[config.mk]
export PLATFORM = ihp-sg13g2
export DESIGN_NAME = conv_window_sequencer
export DESIGN_NICKNAME = d
export VERILOG_FILES = /design/src/rtl/conv_window_sequencer.sv
export SDC_FILE = /design/constraint.sdc
export NUM_CORES = 1
export LEC_CHECK = 0
export ABC_AREA = 1
export BUFFER_PORTS_ARGS = -buffer_cell sg13g2_buf_2
export CORE_UTILIZATION = 35
export CTS_CLUSTER_DIAMETER = 150
export DETAILED_ROUTE_END_ITERATION = 12
export PLACE_DENSITY_LB_ADDON = 0.1
export SLEW_MARGIN = 20
export SYNTH_ARGS = -nofsm -noshare
export SYNTH_HDL_FRONTEND = slang
export SYNTH_SLANG_ARGS = --single-unit
[constraint.sdc]
create_clock -name clk_i -period 9 [get_ports clk_i]
set_input_delay 0.45 -clock clk_i [delete_from_list [all_inputs] [get_ports clk_i]]
set_output_delay 0.45 -clock clk_i [all_outputs]
set_load 0.005 [all_outputs]
[src/rtl/conv_window_sequencer.sv]
// conv_window_sequencer
//   Walks a KxK window over every output pixel of an iw x ih image and streams
//   the taps, in order, to the XNOR/popcount datapath. In-bounds taps cost one
//   word read from the image memory. Padded taps are emitted as zero without
//   touching memory.
//   Loop order, outer to inner: j (row), i (col), wj, wi. Window offsets run
//   from -PAD to +PAD, where PAD = (K-1)/2.
// Ports
//   clk_i / rst_i            clock, async active-high reset
//   start_i                  job start, honoured only while idle
//   iw_i, ih_i, base_addr_i  job config, latched at start
//   busy_o, done_o           job in progress / one-cycle completion pulse
//   mem_req_o, mem_addr_o    read request, address held until mem_gnt_i
//   mem_gnt_i                read request accepted
//   mem_rvalid_i, mem_rdata_i  read response
//   out_valid_o, out_data_o, out_last_o, out_ready_i
//                            tap stream; out_last_o marks the last tap of a window
module conv_window_sequencer #(
  parameter int ADDR_W = 32,
  parameter int DATA_W = 32,
  parameter int K      = 3
) (
  input  logic              clk_i,
  input  logic              rst_i,
  input  logic              start_i,
  input  logic [15:0]       iw_i,
  input  logic [15:0]       ih_i,
  input  logic [ADDR_W-1:0] base_addr_i,
  output logic              busy_o,
  output logic              done_o,
  output logic              mem_req_o,
  output logic [ADDR_W-1:0] mem_addr_o,
  input  logic              mem_gnt_i,
  input  logic              mem_rvalid_i,
  input  logic [DATA_W-1:0] mem_rdata_i,
  output logic              out_valid_o,
  output logic [DATA_W-1:0] out_data_o,
  output logic              out_last_o,
  input  logic              out_ready_i
);

  localparam int PAD = (K - 1) / 2;
  localparam logic signed [17:0] PAD_S  = 18'(PAD);
  localparam logic signed [17:0] NPAD_S = -PAD_S;

  typedef enum logic [2:0] {S_IDLE, S_CHECK, S_REQ, S_WAIT, S_EMIT, S_DONE} state_e;

  state_e                state_q, state_d;
  logic [15:0]           iw_q, iw_d, ih_q, ih_d;
  logic [ADDR_W-1:0]     base_q, base_d;
  logic [15:0]           i_q, i_d, j_q, j_d;
  logic signed [17:0]    wi_q, wi_d, wj_q, wj_d;
  logic [ADDR_W-1:0]     addr_q, addr_d;
  logic                  req_q, req_d;
  logic [DATA_W-1:0]     data_q, data_d;
  logic                  valid_q, valid_d, last_q, last_d;
  logic                  done_q, done_d, busy_q, busy_d;

  // Tap geometry for the current counter values
  logic signed [17:0]    x, y;
  logic                  pad, win_last, final_tap;
  logic [31:0]           lin;
  logic [ADDR_W-1:0]     tap_addr;

  always_comb begin
    x         = $signed({2'b00, i_q}) + wi_q;
    y         = $signed({2'b00, j_q}) + wj_q;
    pad       = x[17] | y[17] | (x >= $signed({2'b00, iw_q})) | (y >= $signed({2'b00, ih_q}));
    // Only used when not padded, so x and y are non-negative and fit in 16 bits.
    // The largest value, 65535*65535 + 65535, still fits in 32 bits.
    lin       = 32'(y[15:0]) * 32'(iw_q) + 32'(x[15:0]);
    tap_addr  = base_q + ADDR_W'(lin);
    win_last  = (wi_q == PAD_S) && (wj_q == PAD_S);
    final_tap = win_last && (i_q == iw_q - 16'd1) && (j_q == ih_q - 16'd1);
  end

  always_comb begin
    state_d = state_q;
    iw_d    = iw_q;
    ih_d    = ih_q;
    base_d  = base_q;
    i_d     = i_q;
    j_d     = j_q;
    wi_d    = wi_q;
    wj_d    = wj_q;
    addr_d  = addr_q;
    req_d   = req_q;
    data_d  = data_q;
    valid_d = valid_q;
    last_d  = last_q;
    case (state_q)
      S_IDLE: begin
        if (start_i) begin
          iw_d   = iw_i;
          ih_d   = ih_i;
          base_d = base_addr_i;
          i_d    = '0;
          j_d    = '0;
          wi_d   = NPAD_S;
          wj_d   = NPAD_S;
          state_d = (iw_i == 16'd0 || ih_i == 16'd0) ? S_DONE : S_CHECK;
        end
      end
      S_CHECK: begin
        if (pad) begin
          data_d  = '0;
          valid_d = 1'b1;
          last_d  = win_last;
          state_d = S_EMIT;
        end else begin
          addr_d  = tap_addr;
          req_d   = 1'b1;
          state_d = S_REQ;
        end
      end
      S_REQ: begin
        if (mem_gnt_i) begin
          req_d   = 1'b0;
          state_d = S_WAIT;
        end
      end
      S_WAIT: begin
        if (mem_rvalid_i) begin
          data_d  = mem_rdata_i;
          valid_d = 1'b1;
          last_d  = win_last;
          state_d = S_EMIT;
        end
      end
      S_EMIT: begin
        if (out_ready_i) begin
          valid_d = 1'b0;
          last_d  = 1'b0;
          data_d  = '0;
          // Odometer step: wi is the fastest digit, then wj, then i, then j
          if (wi_q != PAD_S) begin
            wi_d = wi_q + 18'sd1;
          end else begin
            wi_d = NPAD_S;
            if (wj_q != PAD_S) begin
              wj_d = wj_q + 18'sd1;
            end else begin
              wj_d = NPAD_S;
              if (i_q != iw_q - 16'd1) begin
                i_d = i_q + 16'd1;
              end else begin
                i_d = '0;
                j_d = j_q + 16'd1;
              end
            end
          end
          state_d = final_tap ? S_DONE : S_CHECK;
        end
      end
      S_DONE:  state_d = S_IDLE;
      default: state_d = S_IDLE;
    endcase
    // done_o is registered from the DONE state, so it shows in the cycle after DONE
    done_d = (state_q == S_DONE);
    busy_d = (state_d != S_IDLE);
  end

  always_ff @(posedge clk_i or posedge rst_i) begin
    if (rst_i) begin
      state_q <= S_IDLE;
      iw_q    <= '0;
      ih_q    <= '0;
      base_q  <= '0;
      i_q     <= '0;
      j_q     <= '0;
      wi_q    <= '0;
      wj_q    <= '0;
      addr_q  <= '0;
      req_q   <= 1'b0;
      data_q  <= '0;
      valid_q <= 1'b0;
      last_q  <= 1'b0;
      done_q  <= 1'b0;
      busy_q  <= 1'b0;
    end else begin
      state_q <= state_d;
      iw_q    <= iw_d;
      ih_q    <= ih_d;
      base_q  <= base_d;
      i_q     <= i_d;
      j_q     <= j_d;
      wi_q    <= wi_d;
      wj_q    <= wj_d;
      addr_q  <= addr_d;
      req_q   <= req_d;
      data_q  <= data_d;
      valid_q <= valid_d;
      last_q  <= last_d;
      done_q  <= done_d;
      busy_q  <= busy_d;
    end
  end

  assign busy_o      = busy_q;
  assign done_o      = done_q;
  assign mem_req_o   = req_q;
  assign mem_addr_o  = addr_q;
  assign out_valid_o = valid_q;
  assign out_data_o  = data_q;
  assign out_last_o  = last_q;

endmodule
### Word-level counts from Yosys, hierarchy flattened

Index checks and enable logic that the tools add are counted.

* word-level logic and storage cells: 113
* register bits after elaboration: 204
* output and inout bits: 69
* input bits: 102

* add/sub/neg operators: 10
* reductions and logical operators: 19
* order comparisons: 2
* equal/unequal tests: 21
* $mul: 1
* bitwise gates (word level): 4
* muxes and demuxes: 41

Operator list (number)
* 2-to-1 mux 16 bit: 9
* 2-to-1 mux 18 bit: 6
* 2-to-1 mux 32 bit: 3
* one-hot mux 32 bit (3 select lines): 1
* one-hot mux 18 bit (2 select lines): 2
* one-hot mux 16 bit (2 select lines): 2
* adder 17 x 18 -> 18 bit: 2
* adder 18 x 2 -> 18 bit (second input constant): 2
* equality test 18 x 2 -> 1 bit (second input constant): 2
* greater-or-equal comparator 18 x 17 -> 1 bit: 2
* != test 18 x 2 -> 1 bit (second input constant): 2
* adder 16 x 1 -> 16 bit (second input constant): 2
* adder 32 x 16 -> 32 bit: 1
* adder 32 bit: 1
* equality test 16 bit: 2
* logical NOT 16 bit: 2
* multiplier 16 x 16 -> 32 bit: 1
* subtractor 16 x 1 -> 16 bit (second input constant): 2
* 2-to-1 mux 3 bit: 7
* != test 2 bit (second input constant): 9
* != test 16 bit: 1
* one-hot mux 3 bit (5 select lines): 1
* AND reduction 4 bit: 2
* 2-to-1 mux 1 bit: 7
* 16 further kinds: 27

### Logic depth before layout (Yosys ltp)

Gate-level depths: netlist of the first run.

* depth in word-level cells: 8
* mapped depth: 62
* depth with buffers taken out: 59

### Least setup slack after synthesis of the first run

OpenSTA, ideal clock, no wires.

* path type: register to register
* start point: register wj_q[0]
* end point: register addr_q[31] (netlist: mem_addr_o[31])
* data required time: 8881 ps
* path buffers: 2
* arrival: 4125 ps
* setup time: 119 ps
* cell stages (with the launch flop): 48
* slack: 4755 ps
* period minus slack after synthesis: 4245 ps
* cell sequence: dfrbpq_1 -> buf_16 -> nand2_2 -> o21ai_1 -> nand2_2 -> nand2_1 -> nand3_1 -> nand2_2 -> nand3_1 -> nand2_2 -> nand3_1 -> nand2_2 -> nand3_1 -> nand2_2 -> nand3_1 -> nand2_2 -> nand2_2 -> nand2_1 -> [... 12 more ...] -> xor2_1 -> xnor2_1 -> nor2_1 -> nand2b_2 -> nor2b_1 -> nand2_1 -> nand2_2 -> nand2_2 -> nand2_1 -> nand2_2 -> nand2_2 -> nand3_1 -> nand2_2 -> nand2_2 -> nand2_1 -> nand2_1 -> nand3_1 -> nand2_1

* cells in the longest elaborated chain, start to end: 6
* elaborated cells between the ends (all ways): 10
* those cells by class: add/sub (3); mul (1); order compare (1); bitwise (4); reduce/logical (1)

Ends and longest elaborated chain
* start, declared: RTL line 52 `logic signed [17:0] wi_q, wi_d, wj_q, wj_d;`
* start signal, assigned: RTL line 188 `wj_q <= wj_d;`
* adder 17 x 18 -> 18 bit *: RTL line 67 `y = $signed({2'b00, j_q}) + wj_q;`
* parallel branches: the longest is 5 deep, another holds multiplier 16 x 16 -> 32 bit
* end signal, assigned: RTL line 189 `addr_q <= addr_d;`
* end, declared: RTL line 53 `logic [ADDR_W-1:0] addr_q, addr_d;`

Mark *: on every way between the ends.
A chain may end at the register's enable or synchronous reset.

### Worst setup path in the final report of the first run

* start point: register j_q[0]
* end point: register addr_q[30] (netlist: mem_addr_o[30])

* cells in the longest elaborated chain, start to end: 6
* elaborated cells between the ends (all ways): 10
* those cells by class: add/sub (3); mul (1); order compare (1); bitwise (4); reduce/logical (1)

Ends and longest elaborated chain
* start, declared: RTL line 51 `logic [15:0] i_q, i_d, j_q, j_d;`
* start signal, assigned: RTL line 186 `j_q <= j_d;`
* adder 17 x 18 -> 18 bit *: RTL line 67
* parallel branches: the longest is 5 deep, another holds multiplier 16 x 16 -> 32 bit

Marks and branches as above.

==> results of run 1 <==
cell type report:
type	count	area [sq um]
fillers	8186	74900
multi-input cells	2898	27900
flip-flops and latches	204	9990
inverters	492	2770
repair buffers	316	2600
clock buffers	35	1570
clock inverters	1	10.9
placed cells by master, fill, tap and decap left out, drive strengths merged:
cell type  Yosys  final
inv          492    493
a22oi         19     19
or2            3      3
nor2         480    480
xnor2        235    235
and3           2      2
o21ai        145    145
xor2         240    240
buf          176    351
nor4          22     22
nand3        398    398
and2          99     99
nor2b         67     67
a21oi        167    167
dfrbpq       204    204
or3            1      1
or4            1      1
nand3b        22     22
a21o          89     89
nand2        738    738
nand4         18     18
mux2          21     21
nor3          53     53
nand2b        68     68
a221oi        10     10
stage by stage:
step                      hold WS [ns]  worst slack, ns  instance area, sq um  cells  utilization
after detailed placement         0.284             3.79                 43200   3910        0.361
after global routing             0.263             3.03                 44800   3946        0.374
after global placement           0.276             3.80                 43200   3910        0.361
after floorplan                  0.262             4.76                 42500   3770            -
final                            0.284             3.83                 44800   3946        0.374
after CTS                        0.272             3.78                 44800   3946        0.374
worst min path at each step:
stage,to,slack [ns],cells past startpoint
floorplan,done_o$_DFF_PP0_,0.26,1
global placement,done_o$_DFF_PP0_,0.28,1
detailed placement,done_o$_DFF_PP0_,0.28,1
CTS,out_data_o[28]$_DFFE_PP0P_,0.27,3
global route,out_data_o[16]$_DFFE_PP0P_,0.26,3
finish,done_o$_DFF_PP0_,0.28,1
kinds of logic (layout without fill, tap and decap cells):
kind of cell / Yosys count / after routing / share of synthesized area
multiplexers: 21 / 21 / 0.00897
AND/OR/NAND/NOR: 1972 / 1972 / 0.383
AO/OA/AOI/OAI: 430 / 430 / 0.102
flip-flops: 204 / 204 / 0.235
XOR/XNOR: 475 / 475 / 0.162
buffers and inverters: 668 / 844 / 0.109
sequential cells by signal, summed over array words and instances (netlist names), 3 cells and up:
register,count
wj_q,18
wi_q,18
j_q,16
state_q,3
ih_q,16
mem_addr_o,32
out_data_o,32
base_q,32
iw_q,16
i_q,16
worst max-delay path: cells and delay by family (launching register included):
kind	cells	cell delay, ns
simple gates	37	3.06
xor+xnor	7	1.17
buf+inv	2	0.47
flops	1	0.22
compound gates	1	0.14
per-layer routing:
layer / up-vias / global-route usage / wire [um]
Metal5: - / 0 / 0
Metal4: 0 / 0.000654 / 1330
Metal3: 158 / 0.157 / 47800
Metal2: 9886 / 0.193 / 49600
Metal1: 12300 / - / -
==> results_dict.tcl, run 1 <==
set metrics [dict create \
    status "finished clean" \
    place_congestion 0.500 \
    slowest_delay_ns 0.26 \
    htreeDepth 2 \
    cts_resized 0 \
    finClkSkew_ns 0.0112 \
    min_from "state_q[1]$_DFF_PP0_" \
    core_sq_um 120000 \
    io_pins 171 \
    synthFlopType "dfrbpq_1" \
    root_buffer "buf_16" \
    synth_warnings 1 \
    cp-end-kind "register" \
    fmax_mhz 194 \
    post-cts-setup-buffer-count 0 \
    crit_start "j_q[0]$_DFFE_PP0P_" \
    cts-buffers-inserted 32 \
    port_buffers 170 \
    slew_viol_final 0 \
    hold_buffers 0 \
    critical_path.most_common_cell "nand2_2" \
    r2r_slack_ns 3.83 \
    period_share 0.574 \
    reg2reg_to "mem_addr_o[30]$_DFFE_PP0P_" \
    period_needed_ns 5.17 \
    cp-endpoint "mem_addr_o[30]$_DFFE_PP0P_" \
    setup_tns_ns 0 \
    n_antenna_cell 0 \
    drv_fanout 0 \
    fp-row-count 91 \
    syn-num-nets 3872 \
    drt-vias-per-instance 5.67 \
    slowest_stage "buf_1" \
    netlist_area_sq_um 42500 \
    synth_common_cells "655 x nand2_1, 471 x inv_1, 457 x nor2_1" \
    synth_top_cells_by_area "dfrbpq_1 24%, nand2_1 11%, nand3_1 8.5%" \
    slew-limit-headroom 0.737 \
    synth_seq_area_share 0.235 \
    insertion_delay_ns 0.28 \
    postRouteWirelength_um 98700 \
    ys_types 37 \
    synth.top_cell.area_share 0.235 \
    synthCells 3770 \
    reg2reg_from "j_q[0]$_DFFE_PP0P_" \
    setup-violations-final 0 \
    grt_pass1_vias 23200 \
    reg2reg_depth 47 \
    drc 0 \
    cts_sinks 204 \
    globalRouteTotalUtil 0.0870 \
    grt_pass1_wl_um 152000 \
    dp_hpwl_um 84900 \
    cts_tree "done" \
    ys_seq_elements 204 \
    start_util 0.355 \
    nets 4046 \
    first_pass_iters 5 \
    clockBufferDepth 3 \
    die_w_um 383 \
    cp_data_arrival_time_ns 5.32 \
    cp_max_fo 8 \
    hp-class "register to register" \
    syn_area_per_cell_sq_um 11.3 \
    tapCellCount 0 \
    synth.largest_area_cell "dfrbpq_1" \
    ant_nets 0 \
    clk_pin_slew_worst_paths_ns 0.03 \
    yosysMostFrequentCell "nand2_1" \
    cp-start-kind "register" \
    drive_gt1_frac 0.0859 \
    die_area_sq_um 147000 \
    wl_per_cell_um 25.0 \
    cap_violations 0 \
    overflow 0 \
    crit_type "register to register" \
    rsz0062_at_grt "no" \
    drtIter0Drc 807 \
    dr_total_vias 22400 \
    worst_pin_slew_ns 0.660 \
    grt_max_degree 9 \
    cp.required_ns 9.15 \
    antenna_found_initial 0 \
    hold_viol 0 \
    syn_to_final_growth_pct 5.45 \
    dieHeight_um 383 \
]
Power of run 1 is left out: the tool's default activity adds up to more than one toggle a clock period on the data nets, which glitch-free logic cannot reach.
==> run 2, diff against run 1 <==
--- a/config.mk
+++ b/config.mk
@@ -5,7 +5,7 @@
 export SDC_FILE = /design/constraint.sdc
 export NUM_CORES = 1
 export LEC_CHECK = 0
-export ABC_AREA = 1
+export ABC_AREA = 0
 export BUFFER_PORTS_ARGS = -buffer_cell sg13g2_buf_2
 export CORE_UTILIZATION = 35
 export CTS_CLUSTER_DIAMETER = 150
==> constraint.sdc (replaced) <==
create_clock -name clk_i -period 5.38 [get_ports clk_i]
set_input_delay 0.269 -clock clk_i [delete_from_list [all_inputs] [get_ports clk_i]]
set_output_delay 0.269 -clock clk_i [all_outputs]
set_load 0.005 [all_outputs]
==> results_dict.tcl, run 2 <==
set metrics [dict create \
    cp-start-kind "register" \
    drive_gt1_frac 0.0908 \
    syn-num-nets 4471 \
    cp-end-kind "register" \
    path_buf_inv 50 \
    fin_area_sq_um 59700 \
    cap_violations 0 \
    synthCells 4369 \
    postRouteWirelength_um 147000 \
    drc 0 \
    grt_pass1_wl_um 213000 \
    violations "setup timing" \
    hold_end "base_q[4]$_DFFE_PP0P_" \
    holdPathStages 3 \
    synth_common_cells "610 x nand2_1, 429 x o21ai_1, 426 x xnor2_1" \
    place_congestion 0.525 \
    slew_viol_final 0 \
    globalRouteTotalUtil 0.103 \
    ant_nets 0 \
    hold_viol 0 \
    cp_max_fo 7 \
    cts-buffers-inserted 32 \
    fp-row-count 101 \
    reg2reg_from "j_q[0]$_DFFE_PP0P_" \
    synth.top_cell.area_share 0.192 \
    nets 5350 \
    tapCellCount 0 \
    wl_metal4_um 4340 \
    grt_pass1_vias 30800 \
    fin_ws_ns -0.263 \
    dieHeight_um 420 \
    netlist_area_sq_um 51900 \
    period_needed_ns 5.64 \
    place_area_sq_um 56700 \
    cts_tree "done" \
    synth_warnings 1 \
    metal3_length_um 70900 \
    first_pass_iters 5 \
    wl_metal2_um 71800 \
    syn_area_per_cell_sq_um 11.9 \
    fmax_mhz 177 \
    worst_pin_slew_ns 0.444 \
    clockBufferDepth 3 \
    crit_type "register to register" \
    cp_data_arrival_time_ns 5.81 \
    ys_seq_elements 204 \
    synth.largest_area_cell "dfrbpq_1" \
    drtIter0Drc 1649 \
    io_pins 171 \
    critical_path.most_common_cell "buf_1" \
    htreeDepth 2 \
    cp.required_ns 5.55 \
    slew-limit-headroom 0.823 \
    cts_sinks 204 \
    finClkSkew_ns 0.0237 \
    drt-vias-per-instance 6.00 \
    status "complete, but fails checks" \
    slowest_stage "nor4_1" \
    synth_top_cells_by_area "dfrbpq_1 19%, xnor2_1 12%, nand2_1 8.5%" \
    setup-violations-final 4 \
    setup_tns_ns -0.588 \
    clk_pin_slew_worst_paths_ns 0.03 \
    period_share 1.05 \
    yosysMostFrequentCell "nand2_1" \
    syn_to_final_growth_pct 15.0 \
    port_buffers 170 \
    wl_per_cell_um 28.0 \
    ys_types 39 \
    root_buffer "buf_16" \
    stdcell_count 5251 \
    dr_total_vias 31500 \
    r2r_slack_ns -0.26 \
    die_area_sq_um 177000 \
    dp_hpwl_um 123000 \
    antenna_found_initial 0 \
    die_w_um 420 \
    core_sq_um 147000 \
    drv_fanout 0 \
    reg2reg_to "mem_addr_o[7]$_DFFE_PP0P_" \
    min_from "base_addr_i[4]" \
    critical-path-top-delay-family "buffers and inverters" \
    grt_max_degree 9 \
    rsz0062_at_grt "yes" \
    slowest_delay_ns 0.20 \
    start_util 0.354 \
    n_antenna_cell 0 \
    dp_slack_ns -0.273 \
    dp_cells 5040 \
    layout_common_cells "1,053 x buf_1, 606 x nand2_1, 429 x o21ai_1" \
    hp-class "input port to register" \
    synthFlopType "dfrbpq_1" \
    insertion_delay_ns 0.29 \
    layout_commonest_cell "buf_1" \
    synth_seq_area_share 0.192 \
    reg2reg_depth 64 \
    overflow 0 \
]
run 2: kinds of logic after synthesis:
| family | count (synthesis) | synth area share |
|---|---|---|
| multiplexers | 83 | 0.0290 |
| flip-flops | 204 | 0.192 |
| XOR/XNOR | 617 | 0.172 |
| AO/OA/AOI/OAI | 1026 | 0.202 |
| buffers and inverters | 691 | 0.115 |
| AND/OR/NAND/NOR | 1748 | 0.290 |
run 2: metal layers:
metal   vias to the layer above  GRT usage  share of wire
Metal4                        6    0.00113          0.029
Metal3                      626      0.186           0.48
Metal5                        -          0        0.00024
Metal2                    14400      0.229           0.49
Metal1                    16500          -              -
run 2: tightest hold or removal path, cell delays in order:
cell and delay [ns]:
buf_2 0.06, nand2_1 0.03, o21ai_1 0.04
run 2: worst max path at each step:
stage                             start                    endpoint  slack, ns  cells past startpoint
floorplan           wj_q[0]$_DFFE_PP0P_  mem_addr_o[30]$_DFFE_PP0P_       0.38                     46
global placement    wj_q[1]$_DFFE_PP0P_  mem_addr_o[29]$_DFFE_PP0P_      -0.23                     38
detailed placement  wj_q[1]$_DFFE_PP0P_  mem_addr_o[29]$_DFFE_PP0P_      -0.27                     38
CTS                 wj_q[1]$_DFFE_PP0P_  mem_addr_o[29]$_DFFE_PP0P_      -0.04                     42
global route         j_q[1]$_DFFE_PP0P_   mem_addr_o[7]$_DFFE_PP0P_      -0.71                     61
finish               j_q[0]$_DFFE_PP0P_   mem_addr_o[7]$_DFFE_PP0P_      -0.26                     64
run 2: layout make-up:
type	count	area, sq um
clock buffers	35	1570
flip-flops and latches	204	10000
multi-input cells	3474	36100
clock inverters	2	12.7
inverters	118	644
fillers	9826	87100
repair buffers	1418	11400
run 2: timing repair:
action | in CTS | in global routing
setup buffers | 25 | 149
setup endpoints to repair | 4 | 7
hold buffers | 0 | 0
pin swaps | 40 | 87
resized for setup | 8 | 36
run 2: per-stage QoR:
stage               hold slack [ns]   util
global route                 0.0387  0.407
global placement              0.271  0.386
finish                        0.145  0.407
floorplan                     0.270      -
CTS                          0.0506  0.398
detailed placement            0.275  0.386
Power of run 2 is left out for the same reason.
==> run 3, diff against run 2 <==
--- a/config.mk
+++ b/config.mk
@@ -7,11 +7,13 @@
 export LEC_CHECK = 0
 export ABC_AREA = 0
 export BUFFER_PORTS_ARGS = -buffer_cell sg13g2_buf_2
+export CELL_PAD_IN_SITES_DETAIL_PLACEMENT = 2
+export CELL_PAD_IN_SITES_GLOBAL_PLACEMENT = 2
 export CORE_UTILIZATION = 35
 export CTS_CLUSTER_DIAMETER = 150
 export DETAILED_ROUTE_END_ITERATION = 12
 export PLACE_DENSITY_LB_ADDON = 0.1
-export SLEW_MARGIN = 20
+export SLEW_MARGIN = 10
 export SYNTH_ARGS = -nofsm -noshare
 export SYNTH_HDL_FRONTEND = slang
 export SYNTH_SLANG_ARGS = --single-unit
==> results_dict.tcl, run 3 (synthesis results as in run 2) <==
set metrics [dict create \
    grt_pass1_wl_um 251000 \
    fp-row-count 101 \
    antenna_found_initial 0 \
    ant_nets 0 \
    overflow 0 \
    dp_cells 5190 \
    rsz0062_at_grt "yes" \
    cp-start-kind "register" \
    layout_commonest_cell "buf_1" \
    slew_viol_final 0 \
    worst_pin_slew_ns 0.539 \
    drive_gt1_frac 0.101 \
    cp_max_fo 4 \
    cap_violations 0 \
    finClkSkew_ns 0.0239 \
    clockBufferDepth 3 \
    insertion_delay_ns 0.29 \
    syn_to_final_growth_pct 18.0 \
    setup-violations-final 6 \
    start_util 0.354 \
    fin_util 0.418 \
    die_area_sq_um 177000 \
    violations "setup timing" \
    cts_tree "done" \
    place_area_sq_um 58000 \
    dieHeight_um 420 \
    cp_data_arrival_time_ns 6.45 \
    io_pins 171 \
    hold_viol 0 \
    root_buffer "buf_16" \
    tapCellCount 0 \
    drv_fanout 0 \
    cts-buffers-inserted 33 \
    slowest_delay_ns 0.25 \
    fillers 10700 \
    fin_area_sq_um 61300 \
    fin_ws_ns -0.902 \
    die_w_um 420 \
    drt-vias-per-instance 6.09 \
    nets 5494 \
    dp_slack_ns -0.421 \
    slew-limit-headroom 0.785 \
    globalRouteTotalUtil 0.121 \
    clk_pin_slew_worst_paths_ns 0.03 \
    status "complete, but fails checks" \
    dp_hpwl_um 144000 \
    cts_sinks 204 \
    cp-end-kind "register" \
    slowest_stage "a221oi_1" \
    hp-class "input port to register" \
    place_congestion 0.521 \
    wl_per_cell_um 32.2 \
    period_share 1.17 \
    layout_common_cells "1,159 x buf_1, 604 x nand2_1, 429 x o21ai_1" \
    stdcell_count 5395 \
    first_pass_iters 5 \
    n_antenna_cell 0 \
    drc 0 \
    dr_total_vias 32900 \
    crit_type "register to register" \
    port_buffers 170 \
    postRouteWirelength_um 174000 \
    grt_max_degree 9 \
    fmax_mhz 159 \
    period_needed_ns 6.28 \
    core_sq_um 147000 \
    cp.required_ns 5.55 \
    drtIter0Drc 1881 \
    critical_path.most_common_cell "buf_1" \
    htreeDepth 2 \
    grt_pass1_vias 34400 \
]
run 3: what timing repair did:
action                     4_1_cts  5_1_grt
resized for setup               13       76
setup buffers                   44      136
hold buffers                     0        0
setup endpoints to repair        5       64
pin swaps                       50      131
run 3: layout make-up:
type	instances	area, sq um	area share
multi-input combinational	3474	36200	0.591
inverter	118	644	0.0105
sequential	204	10000	0.163
timing repair buffer	1561	12800	0.208
clock buffer	38	1660	0.0270
run 3: routing by layer:
layer	global-route usage	wire length (um)	vias up
Metal1	-	-	16800
Metal2	0.285	90700	15400
Metal3	0.202	78200	616
Metal4	0.00219	4680	15
Metal5	0	89	-
run 3: final timing paths:
path,from,to,slack (ns),cells after the start
setup / recovery,wj_q[3]$_DFFE_PP0P_,mem_addr_o[7]$_DFFE_PP0P_,-0.90,59
hold / removal,base_addr_i[7],base_q[7]$_DFFE_PP0P_,0.14,3
setup reg to reg,wj_q[3]$_DFFE_PP0P_,mem_addr_o[7]$_DFFE_PP0P_,-0.90,59
hold reg to reg,mem_addr_o[27]$_DFFE_PP0P_,mem_addr_o[27]$_DFFE_PP0P_,0.28,2
max in group asynchronous,rst_i,out_data_o[1]$_DFFE_PP0P_,3.76,7
min in group asynchronous,rst_i,base_q[31]$_DFFE_PP0P_,0.28,2
run 3: per-stage QoR:
step	hold slack, ns	TNS, ns
final	0.138	-2.51
after global routing	0.0649	-5.79
after CTS	0.0764	-0.740
after detailed placement	0.275	-1.58
after global placement	0.270	-0.591
after floorplan	0.270	0
run 3: worst max-delay path: cells and delay by family, from the launching register on:
family	cells	cell delay, ns
mux	1	0.13
compound gates	5	0.85
buf+inv	46	3.87
xor+xnor	5	0.96
flops	1	0.19
simple gates	2	0.16
Power of run 3 is left out for the same reason.
